`src/rtl/mov_engine.sv`:
```
// rtl/mov_engine.sv - tiny move engine: program memory, local registers, output FIFO
module mov_engine #(
  parameter int MemoryElementWidth = 12,
  parameter int NLocal             = 8,
  parameter int NProg              = 16,
  parameter int NOut               = 4,
  parameter int MaxSteps           = 1000,
  localparam int AW = (NLocal > 1) ? $clog2(NLocal) : 1,
  localparam int PW = (NProg > 1) ? $clog2(NProg) : 1,
  localparam int IW = 2 + AW + MemoryElementWidth
) (
  input  logic                          clock,
  input  logic                          reset_n,
  input  logic                          run,
  input  logic                          load_valid,
  input  logic [PW-1:0]                 load_addr,
  input  logic [IW-1:0]                 load_data,
  output logic                          out_valid,
  input  logic                          out_ready,
  output logic [MemoryElementWidth-1:0] out_data,
  output logic                          busy,
  output logic                          finished,
  output logic                          success,
  output logic [15:0]                   steps
);

  localparam int MW  = MemoryElementWidth;
  localparam int CW  = $clog2(NOut + 1);
  localparam int OPW = (NOut > 1) ? $clog2(NOut) : 1;

  localparam logic [PW:0]     IP_END    = (PW + 1)'(NProg);
  localparam logic [AW:0]     NLOC      = (AW + 1)'(NLocal);
  localparam logic [CW-1:0]   NOUT_C    = CW'(NOut);
  localparam logic [OPW-1:0]  OPTR_LAST = OPW'(NOut - 1);
  localparam logic [31:0]     MAX_STEPS = 32'(MaxSteps);

  localparam logic [1:0] OP_MOVI = 2'b00;
  localparam logic [1:0] OP_MOV  = 2'b01;
  localparam logic [1:0] OP_OUT  = 2'b10;
  localparam logic [1:0] OP_HALT = 2'b11;

  typedef enum logic [1:0] {
    S_IDLE = 2'd0,
    S_EXEC = 2'd1,
    S_DONE = 2'd2
  } state_t;

  state_t state, state_next;

  // Reset asserts immediately but is only released on a clock edge.
  logic [1:0] rst_sync;
  logic       rstn;

  // Program store survives reset, so it has no reset branch.
  logic [IW-1:0] prog_mem [2**PW];

  // Local registers are padded to a power of two so any index decodes safely.
  logic [MW-1:0] local_mem [2**AW];

  logic [PW:0]   ip;
  logic [PW:0]   ip_next;

  logic [MW-1:0] fifo_mem [NOut];
  logic [OPW-1:0] wr_ptr, rd_ptr;
  logic [CW-1:0] count;

  logic [IW-1:0] instr;
  logic [1:0]    opcode;
  logic [AW-1:0] dst;
  logic [MW-1:0] operand;
  logic [AW-1:0] src;
  logic          dst_bad, src_bad;

  logic [31:0]   steps_plus;
  logic          timeout;
  logic          start;
  logic          fifo_full;
  logic          push, pop;
  logic [MW-1:0] push_data;

  logic          exe_halt, exe_fault, exe_fall;
  logic          ip_inc;
  logic          mem_we;
  logic [AW-1:0] mem_waddr;
  logic [MW-1:0] mem_wdata;

  // Two-flop reset synchronizer: async assert, clocked release.
  always_ff @(posedge clock or negedge reset_n) begin
    if (!reset_n) rst_sync <= 2'b00;
    else          rst_sync <= {rst_sync[0], 1'b1};
  end

  assign rstn = rst_sync[1];

  // Instruction fetch and field decode.
  assign instr   = prog_mem[ip[PW-1:0]];
  assign opcode  = instr[IW-1 -: 2];
  assign dst     = instr[MW +: AW];
  assign operand = instr[MW-1:0];
  assign src     = operand[AW-1:0];
  assign dst_bad = {1'b0, dst} >= NLOC;
  assign src_bad = {1'b0, src} >= NLOC;

  assign ip_next    = ip + 1'b1;
  assign steps_plus = {16'd0, steps} + 32'd1;
  // This EXEC cycle is the one that brings steps up to the limit.
  assign timeout    = steps_plus >= MAX_STEPS;
  assign start      = (state != S_EXEC) && run;
  assign fifo_full  = (count == NOUT_C);
  assign pop        = out_valid && out_ready;
  assign push_data  = local_mem[dst];

  // Instruction execution: decides writes, pushes, ip advance and exit cause.
  always_comb begin
    exe_halt  = 1'b0;
    exe_fault = 1'b0;
    exe_fall  = 1'b0;
    ip_inc    = 1'b0;
    mem_we    = 1'b0;
    mem_waddr = dst;
    mem_wdata = operand;
    push      = 1'b0;
    if (state == S_EXEC && !timeout) begin
      if (ip >= IP_END) begin
        exe_fall = 1'b1;
      end else begin
        case (opcode)
          OP_MOVI: begin
            if (dst_bad) begin
              exe_fault = 1'b1;
            end else begin
              mem_we = 1'b1;
              ip_inc = 1'b1;
            end
          end
          OP_MOV: begin
            if (dst_bad || src_bad) begin
              exe_fault = 1'b1;
            end else begin
              mem_we    = 1'b1;
              mem_wdata = local_mem[src];
              ip_inc    = 1'b1;
            end
          end
          OP_OUT: begin
            if (dst_bad) begin
              exe_fault = 1'b1;
            end else if (!fifo_full) begin
              push   = 1'b1;
              ip_inc = 1'b1;
            end
          end
          default: begin
            exe_halt = 1'b1;
          end
        endcase
        if (ip_inc && ip_next == IP_END) exe_fall = 1'b1;
      end
    end
  end

  // State register.
  always_ff @(posedge clock or negedge rstn) begin
    if (!rstn) state <= S_IDLE;
    else       state <= state_next;
  end

  // Next-state logic.
  always_comb begin
    state_next = state;
    case (state)
      S_IDLE: if (run) state_next = S_EXEC;
      S_EXEC: if (timeout || exe_halt || exe_fault || exe_fall) state_next = S_DONE;
      S_DONE: if (run) state_next = S_EXEC;
      default: state_next = S_IDLE;
    endcase
  end

  // State-decoded status outputs.
  always_comb begin
    busy     = (state == S_EXEC);
    finished = (state == S_DONE);
  end

  // Program loads are accepted only while the engine is not executing.
  always_ff @(posedge clock) begin
    if (load_valid && state != S_EXEC) prog_mem[load_addr] <= load_data;
  end

  // Execution context: ip, step counter, halt flag and local registers.
  always_ff @(posedge clock or negedge rstn) begin
    if (!rstn) begin
      ip      <= '0;
      steps   <= '0;
      success <= 1'b0;
      for (int i = 0; i < 2**AW; i++) local_mem[i] <= '0;
    end else if (start) begin
      ip      <= '0;
      steps   <= '0;
      success <= 1'b0;
      for (int i = 0; i < 2**AW; i++) local_mem[i] <= '0;
    end else if (state == S_EXEC) begin
      if (steps != 16'hFFFF) steps <= steps + 16'd1;
      if (ip_inc)            ip <= ip_next;
      if (mem_we)            local_mem[mem_waddr] <= mem_wdata;
      if (exe_halt)          success <= 1'b1;
    end
  end

  // FIFO storage; entries are only meaningful while counted, so no reset.
  always_ff @(posedge clock) begin
    if (push) fifo_mem[wr_ptr] <= push_data;
  end

  // FIFO pointers and occupancy; pops are honoured in every state.
  always_ff @(posedge clock or negedge rstn) begin
    if (!rstn) begin
      wr_ptr <= '0;
      rd_ptr <= '0;
      count  <= '0;
    end else begin
      if (push) wr_ptr <= (wr_ptr == OPTR_LAST) ? '0 : wr_ptr + 1'b1;
      if (pop)  rd_ptr <= (rd_ptr == OPTR_LAST) ? '0 : rd_ptr + 1'b1;
      case ({push, pop})
        2'b10:   count <= count + 1'b1;
        2'b01:   count <= count - 1'b1;
        default: count <= count;
      endcase
    end
  end

  assign out_valid = (count != '0);
  assign out_data  = fifo_mem[rd_ptr];

endmodule

```
`config.mk`:
```
export PLATFORM = asap7
export DESIGN_NAME = mov_engine
export DESIGN_NICKNAME = d
export VERILOG_FILES = /design/src/rtl/mov_engine.sv
export SDC_FILE = /design/constraint.sdc
export NUM_CORES = 1
export LEC_CHECK = 0
export BUFFER_PORTS_ARGS = -buffer_cell BUFx2_ASAP7_75t_R
export CAP_MARGIN = 25
export CORE_AREA = 1 1 30.2 30.4
export CORNER = TC
export CTS_CLUSTER_SIZE = 10
export DETAILED_ROUTE_END_ITERATION = 16
export DIE_AREA = 0 0 31.2 31.4
export GPL_TIMING_DRIVEN = 0
export HOLD_SLACK_MARGIN = 2.0
export PLACE_DENSITY_LB_ADDON = 0.1
export SLEW_MARGIN = 40
export SYNTH_ARGS = -nofsm -noshare
export SYNTH_HDL_FRONTEND = slang
export SYNTH_SLANG_ARGS = --single-unit
```
`constraint.sdc`:
```
# times in ps, capacitances in fF
create_clock -name clock -period 434 [get_ports clock]
set_input_delay 43.4 -clock clock [delete_from_list [all_inputs] [get_ports clock]]
set_output_delay 43.4 -clock clock [all_outputs]
set_load 10 [all_outputs]
```
`asap7_excerpts/config.mk`:
```
# Some lines of asap7/config.mk
# The design's config.mk overrides what is set with ?=.
export DONT_USE_CELLS          = *x1p*_ASAP7* *xp*_ASAP7*
export DONT_USE_CELLS          += SDF* ICG*
export MIN_ROUTING_LAYER       ?= M2
export MIN_CLK_ROUTING_LAYER   ?= M4
export MAX_ROUTING_LAYER       ?= M7
```
`asap7_excerpts/tech.lef`:
```
# Some lines of asap7/lef/asap7_tech_1x_201209.lef
LAYER M1
  TYPE ROUTING ;
  DIRECTION VERTICAL ;
  PITCH 0.036 ;
  WIDTH 0.018 ;
END M1
LAYER M2
  TYPE ROUTING ;
  DIRECTION HORIZONTAL ;
  WIDTH 0.018 ;
  PITCH 0.045 0.036 ;
END M2
LAYER M3
  TYPE ROUTING ;
  DIRECTION VERTICAL ;
  PITCH 0.036 ;
  WIDTH 0.018 ;
END M3
LAYER M4
  TYPE ROUTING ;
  DIRECTION HORIZONTAL ;
  PITCH 0.048 ;
  WIDTH 0.024 ;
END M4
LAYER M5
  TYPE ROUTING ;
  DIRECTION VERTICAL ;
  PITCH 0.048 ;
  WIDTH 0.024 ;
END M5
LAYER M6
  TYPE ROUTING ;
  DIRECTION HORIZONTAL ;
  PITCH 0.064 ;
  WIDTH 0.032 ;
END M6
LAYER M7
  TYPE ROUTING ;
  DIRECTION VERTICAL ;
  PITCH 0.064 ;
  WIDTH 0.032 ;
  TYPE ROUTING ;
  DIRECTION VERTICAL ;
END M7
# Some lines of asap7/lef/asap7sc7p5t_28_R_1x_220121a.lef
SITE asap7sc7p5t
  CLASS CORE ;
  SIZE 0.054 BY 0.270 ;
END asap7sc7p5t
```
`asap7_excerpts/setRC.tcl`:
```
# Some lines of asap7/setRC.tcl
# kohm/um and fF/um, for estimates until the routed wires are extracted.
set_layer_rc -layer M2 -resistance 4.62311E-02 -capacitance 1.84542E-01
set_layer_rc -layer M3 -resistance 3.63251E-02 -capacitance 1.53955E-01
set_layer_rc -layer M4 -resistance 2.03083E-02 -capacitance 1.89434E-01
set_layer_rc -layer M5 -resistance 1.93005E-02 -capacitance 1.71593E-01
set_layer_rc -layer M6 -resistance 1.18619E-02 -capacitance 1.76146E-01
set_layer_rc -layer M7 -resistance 1.25311E-02 -capacitance 1.47030E-01
set_wire_rc -signal -resistance 3.23151E-02 -capacitance 1.73323E-01
set_wire_rc -clock -resistance 5.13971E-02 -capacitance 1.44549E-01
```
`asap7_excerpts/cells.lib`:
```
/* Excerpt of the cell library that the flow read, with its values unchanged. Cells: for some kinds
   of gate, the type with the most instances after synthesis (run 1). It also covers part of the
   worst setup path after layout (run 1). Some of that path's arcs have their delay table, in full.
   Further tables are examples, with their first few index points only. All files have the units and
   conditions of the first. Everything else is left out. */
/* asap7/lib/NLDM/asap7sc7p5t_AO_RVT_TT_nldm_211120.lib.gz */
library (asap7sc7p5t_AO_RVT_TT_nldm_211120) {
  delay_model : table_lookup;
  capacitive_load_unit (1,ff);
  leakage_power_unit : "1pW";
  time_unit : "1ps";
  voltage_unit : "1V";
  nom_temperature : 25;
  nom_voltage : 0.7;
  operating_conditions (PVT_0P7V_25C) {
    process : 1;
    temperature : 25;
    voltage : 0.7;
  }
  power_lut_template (power_template_7x7_x1) {
    variable_1 : input_transition_time;
    variable_2 : total_output_net_capacitance;
  }
  cell (AO21x1_ASAP7_75t_R) {
    area : 0.08748;
    leakage_power () {
      value : 121.333;
    }
    pin (Y) {
      direction : output;
      function : "(A1 * A2) + (B)";
      internal_power () {
        related_pin : "B";
        when : "(!A1 * !A2)";
        rise_power (power_template_7x7_x1) {
          index_1 ("5, 10");
          index_2 ("0.72, 1.44");
          values ( \
            "0.101072, 0.105126", \
            "0.096912, 0.100737" \
          );
        }
      }
    }
    pin (A1) {
      direction : input;
      capacitance : 0.556025;
      rise_capacitance : 0.556025;
      fall_capacitance : 0.547479;
    }
    pin (A2) {
      direction : input;
      capacitance : 0.57002;
      rise_capacitance : 0.57002;
      fall_capacitance : 0.56961;
    }
    pin (B) {
      direction : input;
      capacitance : 0.570737;
      rise_capacitance : 0.56451;
      fall_capacitance : 0.570737;
    }
  }
}
/* asap7/lib/NLDM/asap7sc7p5t_INVBUF_RVT_TT_nldm_220122.lib.gz */
library (asap7sc7p5t_INVBUF_RVT_TT_nldm_211120) {
  cell (INVx1_ASAP7_75t_R) {
    area : 0.04374;
    leakage_power () {
      value : 51.1588;
    }
    pin (Y) {
      direction : output;
      function : "!A";
    }
    pin (A) {
      direction : input;
      capacitance : 0.619928;
      rise_capacitance : 0.619928;
      fall_capacitance : 0.619647;
    }
  }
}
/* asap7/lib/NLDM/asap7sc7p5t_SEQ_RVT_TT_nldm_220123.lib */
library (asap7sc7p5t_SEQ_RVT_TT_nldm_220123) {
  power_lut_template (passive_power_template_7x1) {
    variable_1 : input_transition_time;
  }
  cell (DFFHQNx1_ASAP7_75t_R) {
    area : 0.2916;
    leakage_power () {
      value : 229.737;
    }
    pin (QN) {
      direction : output;
      function : "IQN";
    }
    pin (CLK) {
      direction : input;
      capacitance : 0.474736;
      rise_capacitance : 0.474467;
      fall_capacitance : 0.474736;
      internal_power () {
        when : "(!D * !QN)";
        fall_power (passive_power_template_7x1) {
          index_1 ("5, 10, 20");
          values ( \
            "0.573837, 0.570405, 0.564506" \
          );
        }
      }
    }
    pin (D) {
      direction : input;
      capacitance : 0.558822;
      rise_capacitance : 0.558822;
      fall_capacitance : 0.555706;
    }
    ff (IQN,IQNN) {
      clocked_on : "CLK";
      next_state : "!D";
    }
  }
}
/* asap7/lib/NLDM/asap7sc7p5t_SIMPLE_RVT_TT_nldm_211120.lib.gz */
library (asap7sc7p5t_SIMPLE_RVT_TT_nldm_211120) {
  lu_table_template (delay_template_7x7_x1) {
    variable_1 : input_net_transition;
    variable_2 : total_output_net_capacitance;
  }
  cell (AND3x1_ASAP7_75t_R) {
    area : 0.08748;
    pin (Y) {
      direction : output;
      function : "(A * B * C)";
      timing () {
        related_pin : "C";
        timing_sense : positive_unate;
        timing_type : combinational;
        cell_fall (delay_template_7x7_x1) {
          index_1 ("5, 10, 20, 40, 80, 160, 320");
          index_2 ("0.72, 1.44, 2.88, 5.76, 11.52, 23.04, 46.08");
          values ( \
            "15.2217, 17.9227, 22.8361, 32.3047, 51.0386, 88.4037, 163.031", \
            "17.0598, 19.7513, 24.6789, 34.1354, 52.8242, 90.1979, 164.866", \
            "20.4921, 23.1757, 28.1149, 37.596, 56.3429, 93.7186, 168.351", \
            "25.9776, 28.7748, 33.8401, 43.3522, 62.1222, 99.5001, 174.129", \
            "33.5416, 36.483, 41.5734, 51.1135, 69.9449, 107.366, 182.001", \
            "43.6568, 46.8735, 52.1871, 61.8455, 80.6515, 118.115, 192.813", \
            "57.1916, 60.8755, 66.6782, 76.5294, 95.3139, 132.64, 207.373" \
          );
        }
      }
    }
    pin (A) {
      direction : input;
      capacitance : 0.589755;
      rise_capacitance : 0.589102;
      fall_capacitance : 0.589755;
    }
    pin (B) {
      direction : input;
      capacitance : 0.553015;
      rise_capacitance : 0.553015;
      fall_capacitance : 0.541101;
    }
    pin (C) {
      direction : input;
      capacitance : 0.55229;
      rise_capacitance : 0.55229;
      fall_capacitance : 0.539277;
    }
  }
  cell (NOR2x1_ASAP7_75t_R) {
    area : 0.08748;
    leakage_power () {
      value : 82.0628;
    }
    pin (Y) {
      direction : output;
      function : "(!A * !B)";
    }
    pin (A) {
      direction : input;
      capacitance : 1.00136;
      rise_capacitance : 0.963743;
      fall_capacitance : 1.00136;
    }
    pin (B) {
      direction : input;
      capacitance : 1.01718;
      rise_capacitance : 1.01718;
      fall_capacitance : 1.01471;
    }
  }
  cell (OR5x2_ASAP7_75t_R) {
    area : 0.13122;
    pin (Y) {
      direction : output;
      function : "(A) + (B) + (C) + (D) + (E)";
      timing () {
        related_pin : "E";
        timing_sense : positive_unate;
        timing_type : combinational;
        cell_fall (delay_template_7x7_x1) {
          index_1 ("5, 10, 20, 40, 80, 160, 320");
          index_2 ("1.44, 2.88, 5.76, 11.52, 23.04, 46.08, 92.16");
          values ( \
            "55.6805, 60.882, 69.0275, 81.9655, 103.693, 142.858, 218.308", \
            "56.8366, 62.0342, 70.1754, 83.1022, 104.841, 144.012, 219.447", \
            "58.7407, 63.9458, 72.0557, 85.0087, 106.735, 145.939, 221.355", \
            "61.9192, 67.1286, 75.253, 88.2069, 109.944, 149.107, 224.55", \
            "67.1912, 72.4051, 80.6122, 93.593, 115.354, 154.49, 229.926", \
            "74.2001, 79.6261, 88.065, 101.319, 123.289, 162.681, 238.148", \
            "84.1473, 89.8638, 98.6548, 112.411, 134.894, 174.714, 250.514" \
          );
        }
      }
    }
    pin (A) {
      direction : input;
      capacitance : 0.517105;
      rise_capacitance : 0.517105;
      fall_capacitance : 0.514961;
    }
    pin (B) {
      direction : input;
      capacitance : 0.469478;
      rise_capacitance : 0.457891;
      fall_capacitance : 0.469478;
    }
    pin (C) {
      direction : input;
      capacitance : 0.467634;
      rise_capacitance : 0.455843;
      fall_capacitance : 0.467634;
    }
    pin (D) {
      direction : input;
      capacitance : 0.469152;
      rise_capacitance : 0.456559;
      fall_capacitance : 0.469152;
    }
    pin (E) {
      direction : input;
      capacitance : 0.506193;
      rise_capacitance : 0.492703;
      fall_capacitance : 0.506193;
    }
  }
}
```
The excerpt's cells in the synthesized netlist (run 1)
instances and area
  cell type         number  area (um^2)
  AO21x1            513     44.877
  DFFHQNx1          320     93.312
  NOR2x1            283     24.757
  INVx1             219     9.579
  AND3x1            179     15.659
  other types (40)  1,109   149.226
  total             2,623   337.410

Slew, load and delay along the final worst setup path (run 1)
Extracted parasitics: loads include the wires, and delays are computed at the effective capacitance, not at the whole load.

start of the path
  kind = flip-flop to flip-flop
  launch clock arrival = 99.2 ps

arcs
  cell type    arc      transitions  wire delay to the input (ps)  input transition (ps)  load capacitance (fF)  arc delay (ps)
  DFFASRHQNx1  CLK->QN  rise->fall   0.0                           11.7                   1.32                   59.4
  BUFx12       A->Y     fall->fall   0.1                           26.4                   16.64                  33.2
  BUFx12f      A->Y     fall->fall   7.2                           31.1                   11.77                  26.0
  AND2x2       A->Y     fall->fall   4.5                           19.3                   0.63                   23.4
  AO21x1       B->Y     fall->fall   0.0                           7.6                    0.80                   21.8
  AO22x2       B1->Y    fall->fall   0.1                           10.6                   3.00                   31.2
  OR3x1        C->Y     fall->fall   0.8                           17.8                   2.94                   40.3
  OA211x2      B->Y     fall->fall   0.4                           27.6                   6.77                   54.0
  BUFx2        A->Y     fall->fall   3.0                           36.9                   4.56                   35.3
  AND3x1       C->Y     fall->fall   0.6                           21.3                   0.72                   20.8
  OR5x2        E->Y     fall->fall   0.1                           8.5                    5.50                   67.5
  OA21x2       A2->Y    fall->fall   3.6                           39.3                   0.69                   32.2

end of the path
  arrival time = 564.8 ps
  required time = 522.9 ps
  setup slack = -41.9 ps

==> results.md, run 1 <==
Floorplan:
- From bottom edge to top edge, the die measures ~31 um.
- The die covers 979.7 um^2.
- From left edge to right edge, the die measures 31.20 um.
- The floorplan has 108 rows.
- The number of primary I/O pins is 58.
- The effective utilization at floorplan is 39.68%.
- The total core area is 850.3 um^2.

Job:
- The tool flagged a number of max-cap violations equal to 0.

Timing:
- Setup repair after global routing could not meet its margin everywhere.
- Static timing analysis puts the maximum clock frequency at approximately 2100 MHz.
- The count of endpoints failing hold in the final timing report is 0.
- The worst max-slew margin expressed relative to the limit is between 60 and 70%.
- The max-slew violation count is 0.
- Adding up every negative setup slack in the final design gives -3931 ps.
- At the pin with the least slew margin, the transition time is 98.20 ps.
- The tightest hold path in the finished design has a slack of between 9 and 10 ps.
- The worst path uses 109.7% of the clock period.
- Clock skew on the completed layout was measured at 14.42 ps.
- The final worst slack is -41.89 ps.
- The smallest clock period supported by the final layout is computed as 475.9 ps.
- The count of endpoints failing setup in the final report is approximately 150.

Power:
- For this design the ratio of total power to cell area is 19480 mW/mm^2.
- The largest vdd supply drop is 6.231 mV.
- In this run the static leakage power is 324.2 nW.
- Overall power consumption after layout is estimated at 7.485 mW.

Placement:
- The congestion estimate from routability-driven global placement came to between 0.6 and 0.7.
- Once detailed placement completed, the half-perimeter wirelength came to 6998 um.
- Input and output buffers added on the ports amount to 57.

Synth:
- Synthesis produced a netlist whose cell count is between 2k and 3k.
- The count of different cell masters after synthesis is 45.
- Sequential cells were found to cover 42.15% of the synthesized design area.
- The share of async-settable or async-resettable flops after synthesis is 28.73%.
- The post-synthesis average cell area is 0.1286 um^2.
- In the synthesized netlist the dominant register cell turns out to be DFFHQNx1.
- For this run, the number of Yosys warnings is 1.
- In this run the cell area of the synthesized design comes to 337.4 um^2.
- The register bit count reported by yosys is around 450.

Route:
- The routed design has 9589 um of wire.
- After detailed routing, the number of remaining DRC violations is 0.
- After detailed routing, the wire length on M2 is 3594 um.
- The remaining number of nets flagged by the antenna check after routing is 0.
- After detailed routing, the average wire length per cell comes to roughly 3 um.
- For this block, the via count after detailed routing is 26.08k.
- The detailed-route vias per instance is about 8.
- The wire length on M4 is roughly 840 um.
- Summed over all nets, wire length on M3 after detailed routing comes to 4860 um.
- The first-pass iteration count of the detailed router is 4.
- The number of DRC violations after detailed-routing iteration 0 is 523.

Status:
- The checks that failed: negative setup slack.
- The flow ran to the end, but the final reports show violations.

Setup path:
- The critical path crosses 11 cells after its start point.
- In this run the register-to-register setup slack is -42 ps.
- The kind of end point of the critical path is a flop.
- The longest individual stage delay on the worst path is 68 ps.
- The worst register-to-register path has a depth of 11.
- The maximum fanout along the worst path is 10.
- The critical path contains buffers and inverters numbering 3 combined.
- The largest individual stage delay along the critical path comes from the cell OR5x2.
- The signal on the critical path passes through BUFx12 -> BUFx12f -> AND2x2 -> AO21x1 -> AO22x2 -> OR3x1 -> OA211x2 -> BUFx2 -> AND3x1 -> OR5x2 -> OA21x2.
- The worst setup path is launched from a flop.
- The kind of cell adding the most delay to the critical path is simple AND/OR/NAND/NOR gates.
- The critical path data arrival time is 565 ps.
- The worst endpoint required time is 523 ps.
- The start of the worst register-to-register path is ip[0]$_DFFE_PN0P_.
- In this run the critical register-to-register path is captured at fifo_mem[0][1]$_DFFE_PP_.
- The start-to-end type of the worst setup path is flop to flop.

Clock tree:
- The H-tree was split into 2 levels.
- The clock latency on the worst-skew pair is 104 ps.
- The number of clock buffers added by TritonCTS is 50.
- Clock-pin slew was measured on the worst setup and hold paths at 12 ps.
- TritonCTS built the clock tree.
- The maximum count of clock buffers along a single path is 3.
- The tree built by TritonCTS fans out to 449 sinks.
- The root buffer cell is BUFx8.

Final layout:
- The antenna diode count is 0.
- The total number of nets in the final design is 2981.
- Leaving out fill and tap cells, the most frequent cell in the layout is AO21x1.
- In the layout the commonest cells are AO21x1, DFFHQNx1, NOR2x1, BUFx2, INVx1.
- From synthesis to final layout, the design area changed by 13.89%.
- Of the cells placed in the final design, the portion with a size suffix greater than 1 is 28.99%.

GRT:
- Entering global routing, the biggest net connects 36 pins.
- The number of global-route vias before repair came to 23.04k.
- The overflow left after global routing is 0.
- The first global-routing pass estimated between 10000 and 15000 um of wire.
- The total track usage is 11.47%.

Hold path:
- The worst hold path terminates at prog_mem[14][14]$_DFFE_PP_.
- The number of stages on the worst hold path is 4.
- The type of the tightest min-delay check is input port to flop.
- The hold path startpoint is load_data[14].
## cell type report
| cell class | instances | area [um^2] |
|---|---|---|
| Multi-Input combinational cell | 1730 | 168.0 |
| Inverter | 224 | 9.944 |
| Sequential cell | 449 | 142.2 |
| Timing Repair Buffer | 151 | 12.74 |
| Fill cell | 4348 | 466.0 |
| Tap cell | 271 | 7.902 |
| Buffer | 219 | 20.05 |
| Clock inverter | 2 | 0.5832 |
| Clock buffer | 72 | 17.16 |
| Tie cell | 130 | 5.686 |
## tightest hold or removal path: stages
cell and delay (ps):
BUFx2 15, BUFx2 19, BUFx2 25, AO21x1 23
## cell families (layout without fill, tap and decap cells)
| family | count (synthesis) | after routing | share of synthesized area, % |
|---|---|---|---|
| other cells | 1 | 130 | 0.01296 |
| buf+inv | 444 | 668 | 8.361 |
| compound gates | 879 | 879 | 26.65 |
| flops | 449 | 449 | 42.15 |
| simple gates | 841 | 842 | 22.40 |
| xor+xnor | 9 | 9 | 0.4278 |
## Yosys cell counts (2+ instances only)
cell type | number | area share (%)
BUFx12f | 5 | 0.39
OR2x2 | 22 | 0.57
DFFHQNx1 | 320 | 28
AO31x2 | 9 | 0.62
NOR3x1 | 9 | 0.43
AO22x1 | 17 | 0.66
AND2x2 | 101 | 2.6
OA31x2 | 4 | 0.26
OA22x2 | 11 | 0.48
NAND3x1 | 2 | 0.095
NAND2x2 | 2 | 0.086
OA21x2 | 70 | 2.1
NAND2x1 | 144 | 3.7
AOI22x1 | 12 | 0.52
AO32x1 | 31 | 1.1
BUFx3 | 23 | 0.60
OAI22x1 | 2 | 0.086
AND4x1 | 7 | 0.21
XNOR2x2 | 8 | 0.38
NOR2x1 | 283 | 7.3
OA33x2 | 6 | 0.26
OAI21x1 | 32 | 1.1
AND3x1 | 179 | 4.6
OR3x1 | 54 | 1.4
BUFx6f | 12 | 0.52
OR3x2 | 2 | 0.060
BUFx4f | 3 | 0.10
OA211x2 | 143 | 4.9
AOI21x1 | 20 | 0.69
AO21x1 | 513 | 13
AO211x2 | 5 | 0.35
AO221x1 | 2 | 0.086
INVx1 | 219 | 2.8
OR5x1 | 14 | 0.48
DFFASRHQNx1 | 129 | 14
INVx2 | 4 | 0.069
BUFx2 | 177 | 3.8
OR4x1 | 20 | 0.60
## state kept, by name (all words and copies together) (netlist names)
| register | cells |
|---|---|
| rst_sync | 2 |
| count | 3 |
| fifo_mem | 48 |
| success | 1 |
| prog_mem | 272 |
| state | 2 |
| steps | 16 |
| wr_ptr | 2 |
| local_mem | 96 |
| rd_ptr | 2 |
| ip | 5 |
## where the power goes
group          internal (mW)  switching [mW]  leakage (nW)  total [mW]
clock network          0.813           0.513          26.8        1.33
registers               2.05           0.365          92.1        2.42
logic                   1.84            1.90           205        3.74
total                   4.71            2.78           324        7.48
## per-stage QoR
step / cell area (um^2) / util, % / cells / worst slack, ps
global route: 384.3 / 45.19 / 3248 / -48.72
global placement: 355.1 / 41.76 / 3080 / -97.66
CTS: 383.8 / 45.14 / 3248 / -30.83
finish: 384.3 / 45.19 / 3248 / -41.89
floorplan: 343.1 / - / 2752 / 5.330
detailed placement: 356.1 / 41.88 / 3083 / -64.87
## how the worst max path moves through the flow
stage,from,end,slack (ps)
floorplan,state[0]$_DFFE_PN0P_,fifo_mem[0][11]$_DFFE_PP_,5
global placement,rst_sync[1]$_DFF_PN0_,local_mem[88]$_DFFE_PN0P_,-98
detailed placement,ip[1]$_DFFE_PN0P_,fifo_mem[1][1]$_DFFE_PP_,-65
CTS,ip[0]$_DFFE_PN0P_,fifo_mem[0][4]$_DFFE_PP_,-31
global route,ip[0]$_DFFE_PN0P_,fifo_mem[0][1]$_DFFE_PP_,-49
finish,ip[0]$_DFFE_PN0P_,fifo_mem[0][1]$_DFFE_PP_,-42
## routing by layer
metal  share of wire, %  vias up  GRT usage (%)
M4                  8.8      219          2.367
M6                    0        0              0
M3                   51     1701          24.65
M1                    -     9493              -
M2                   37    14665          26.17
M5                  3.0        0          2.390
M7                    0        -              0
## repair_timing
action	CTS	global route
hold buffers	44	0
cloned	6	0
hold endpoints to repair	118	0
pin swaps	39	30
setup endpoints to repair	153	151
gates resized for setup	87	20
setup buffers	42	0
Note: power is estimated with default switching activity, not from simulation.
==> run 2: changes to the inputs <==
CTS_BUF_LIST = BUFx8_ASAP7_75t_R   (was unset)
==> run 2 against run 1 <==
The run still ends with negative setup slack unresolved. Fmax rose by 0.54%. First-iteration DRC count increased by 0.96%. Power shrank 4.7%. Die area unchanged. Critical path type unchanged. Final area is 1.5% lower. Clock power down 23%.
==> results.md, run 2 (synthesis gave the netlist of run 1 again) <==
Status:
- The flow ran to the end, but the final reports show violations.
- The checks that failed: negative setup slack.

GRT:
- Global routing consumed, over all layers together, 11.40% of the routing resources.
- The overflow left after global routing is 0.
- The first global-routing pass estimated 13870 um of wire.
- The number of global-route vias before repair is 22.95k.
- The largest net degree at the start of global routing is 36.

Floorplan:
- The total core area is about 850 um^2.
- In this run the vertical extent of the chip is 31.40 um.
- 58 I/O pins were placed.
- The die area is around 980 um^2.
- Once the floorplan was initialized, standard cells occupied between 30% and 40% of the core.
- The number of placement rows is ~110.
- The width of the die is 31.20 um.

Clock tree:
- The cell sitting at the root of the clock tree is a BUFx8.
- The sink count of the clock tree is 449.
- In this run, CTS created clock tree buffers numbering 57.
- The clock passes through at most 3 buffers.
- TritonCTS built the clock tree.
- The clock latency on the worst-skew pair is just under 100 ps.
- The number of H-tree branching levels is 2.
- The clock transition at the registers of the reported paths is 15 ps.

Power:
- IR analysis of the VDD net gives a maximum drop of 4.820 mV.
- The power per cell area is 18850 mW/mm^2.
- The cell leakage power is ~310 nW.
- The total power after layout is roughly 7.1 mW.

Final layout:
- The number of flip-flops in the largest register is 272.
- The total number of nets in the final design is between 2k and 3k.
- The layout-stage area growth over the synthesis result is 12.18%.
- The largest registers in the layout are prog_mem x272, local_mem x96, fifo_mem x48.
- The total area of multi-input combinational cells is 167.6 um^2.
- Fill cells in the final layout number 4431.
- For this run, the share of the core covered by cells in the final layout is 44.51%.
- The sequential cells in the finished layout cover a total of 142.2 um^2.
- The most flop-heavy register is prog_mem.
- The antenna diode count is 0.
- Once layout is done, the placed cells without fillers occupy 378.5 um^2.
- Once layout is complete, the cells apart from fillers number 3261.
- Leaving out fill and tap cells, the most frequent cell in the layout is AO21x1.
- Leaving out fill and tap cells, the most frequent cells in the layout are AO21x1, DFFHQNx1, NOR2x1, BUFx2, INVx1.
- The ratio of cells with drive above 1 in the final layout is 28.46%.

Setup path:
- The worst register-to-register path has a setup slack of -39 ps.
- The kind of start point of the critical path is a flop.
- In this run the critical register-to-register path is captured at fifo_mem[0][0]$_DFFE_PP_.
- In this design, the largest share of critical-path delay is due to compound AO/OA/AOI/OAI gates.
- On the critical path, the stage with the largest delay is an instance of OR5x1.
- The number of cells on the worst reg-to-reg path is 11.
- In this run the worst path has a maximum fanout of 10.
- The setup path with the least slack is of type flop to flop.
- The critical path goes through BUFx12 -> BUFx12f -> AND2x2 -> AO21x1 -> AO22x2 -> OR3x1 -> OA211x2 -> BUFx6f -> AO32x1 -> OR5x1 -> OA21x2.
- The start of the worst register-to-register path is ip[0]$_DFFE_PN0P_.
- The critical path data arrival time is around 560 ps.
- The kind of end point of the critical path is a flop.
- The longest individual stage delay on the worst path is 65 ps.
- The number of buffer and inverter stages on the critical path is 3.
- For the worst setup path, the data required time is ~520 ps.

Timing:
- The tightest hold path in the finished design has a slack of 7.538 ps.
- Measured against its own limit, the worst slew margin works out to 69.86%.
- The max-slew violation count is 0.
- The routed design could run at a clock period as short as 473.3 ps.
- The setup clock skew after layout is 11.03 ps.
- The final worst slack is -39.34 ps.
- The maximum clock rate is 2113 MHz.
- Summed over all failing endpoints, the final setup total negative slack is -4154 ps.
- Setup repair after global routing could not meet its margin everywhere.
- Setup violations remaining at the end of the flow were counted as 148.
- The share of the cycle needed by the critical path after routing is 109.1%.
- The count of endpoints failing hold in the final timing report was 0.
- The actual slew at the worst max-slew pin is 96.44 ps.

Hold path:
- The number of stages on the worst hold path is 4.
- The end point of the worst hold path is success$_DFFE_PN0P_.
- The hold path startpoint is run.
- The tightest min-delay check is of the input port to flop type.

Job:
- The count of max-cap constraint violations is 0.

Route:
- The first routing iteration left approximately 530 violations.
- The DRC violations left is 0.
- After detailed routing, the average wire length per cell comes to 2.926 um.
- Wires add up to 9542 um.
- The detailed-route via count is roughly 26k.
- The detailed-route vias per instance is 7.991.
- The pre-antenna-repair detailed-routing pass consisted of 6 iterations.
- The remaining number of nets flagged by the antenna check after routing is 0.

Placement:
- The instance area at placement is 356.1 um^2.
- The post-placement setup slack is -64.87 ps.
- Detailed placement finished with a half-perimeter wire length of 6998 um.
- The cell total after placement is 3083.
- At the end of routability-driven placement, the weighted congestion stood at 0.6283.
- Input and output buffers added on the ports amount to 57.
## run 2: worst max path at each step
| stage | startpoint | end | slack, ps | depth (start not counted) |
|---|---|---|---|---|
| global route | ip[0]$_DFFE_PN0P_ | fifo_mem[1][0]$_DFFE_PP_ | -45 | 11 |
| finish | ip[0]$_DFFE_PN0P_ | fifo_mem[0][0]$_DFFE_PP_ | -39 | 11 |
| global placement | rst_sync[1]$_DFF_PN0_ | local_mem[88]$_DFFE_PN0P_ | -98 | 1 |
| floorplan | state[0]$_DFFE_PN0P_ | fifo_mem[0][11]$_DFFE_PP_ | 5 | 12 |
| detailed placement | ip[1]$_DFFE_PN0P_ | fifo_mem[1][1]$_DFFE_PP_ | -65 | 11 |
| CTS | ip[0]$_DFFE_PN0P_ | fifo_mem[3][0]$_DFFE_PP_ | -28 | 11 |
## run 2: repair_timing
action,in CTS,in global routing
pin swaps,78,19
hold endpoints to repair,110,0
setup endpoints to repair,153,152
setup buffers,25,5
hold buffers,43,0
gates resized for setup,65,20
cloned,2,1
## run 2: power breakdown
group | internal [mW] | switching, mW
combinational | 1.81 | 1.88
clock | 0.569 | 0.466
sequential | 2.05 | 0.365
total | 4.42 | 2.72
## run 2: worst reg2reg max path, stage delays in order (launching register included)
cell         delay, ps
DFFASRHQNx1         60
BUFx12              33
BUFx12f             33
AND2x2              27
AO21x1              22
AO22x2              32
OR3x1               42
OA211x2             56
BUFx6f              32
AO32x1              31
OR5x1               65
OA21x2              36
## run 2: routing by layer
metal	routed length, um	GRT usage (%)	up-vias
M1	-	-	9497
M2	3626	26.12	14720
M3	4841	24.38	1618
M4	809	2.292	223
M5	264	2.434	2
M6	0	0	0
M7	0	0	-
## run 2: cell type report
class | instances | area share [%]
well taps | 271 | 2.088
clock inverters | 32 | 0.4776
tie cells | 130 | 1.502
clock buffers | 71 | 3.282
repair buffers | 136 | 2.978
inverters | 224 | 2.627
multi-input cells | 1729 | 44.28
plain buffers | 219 | 5.192
flip-flops and latches | 449 | 37.57
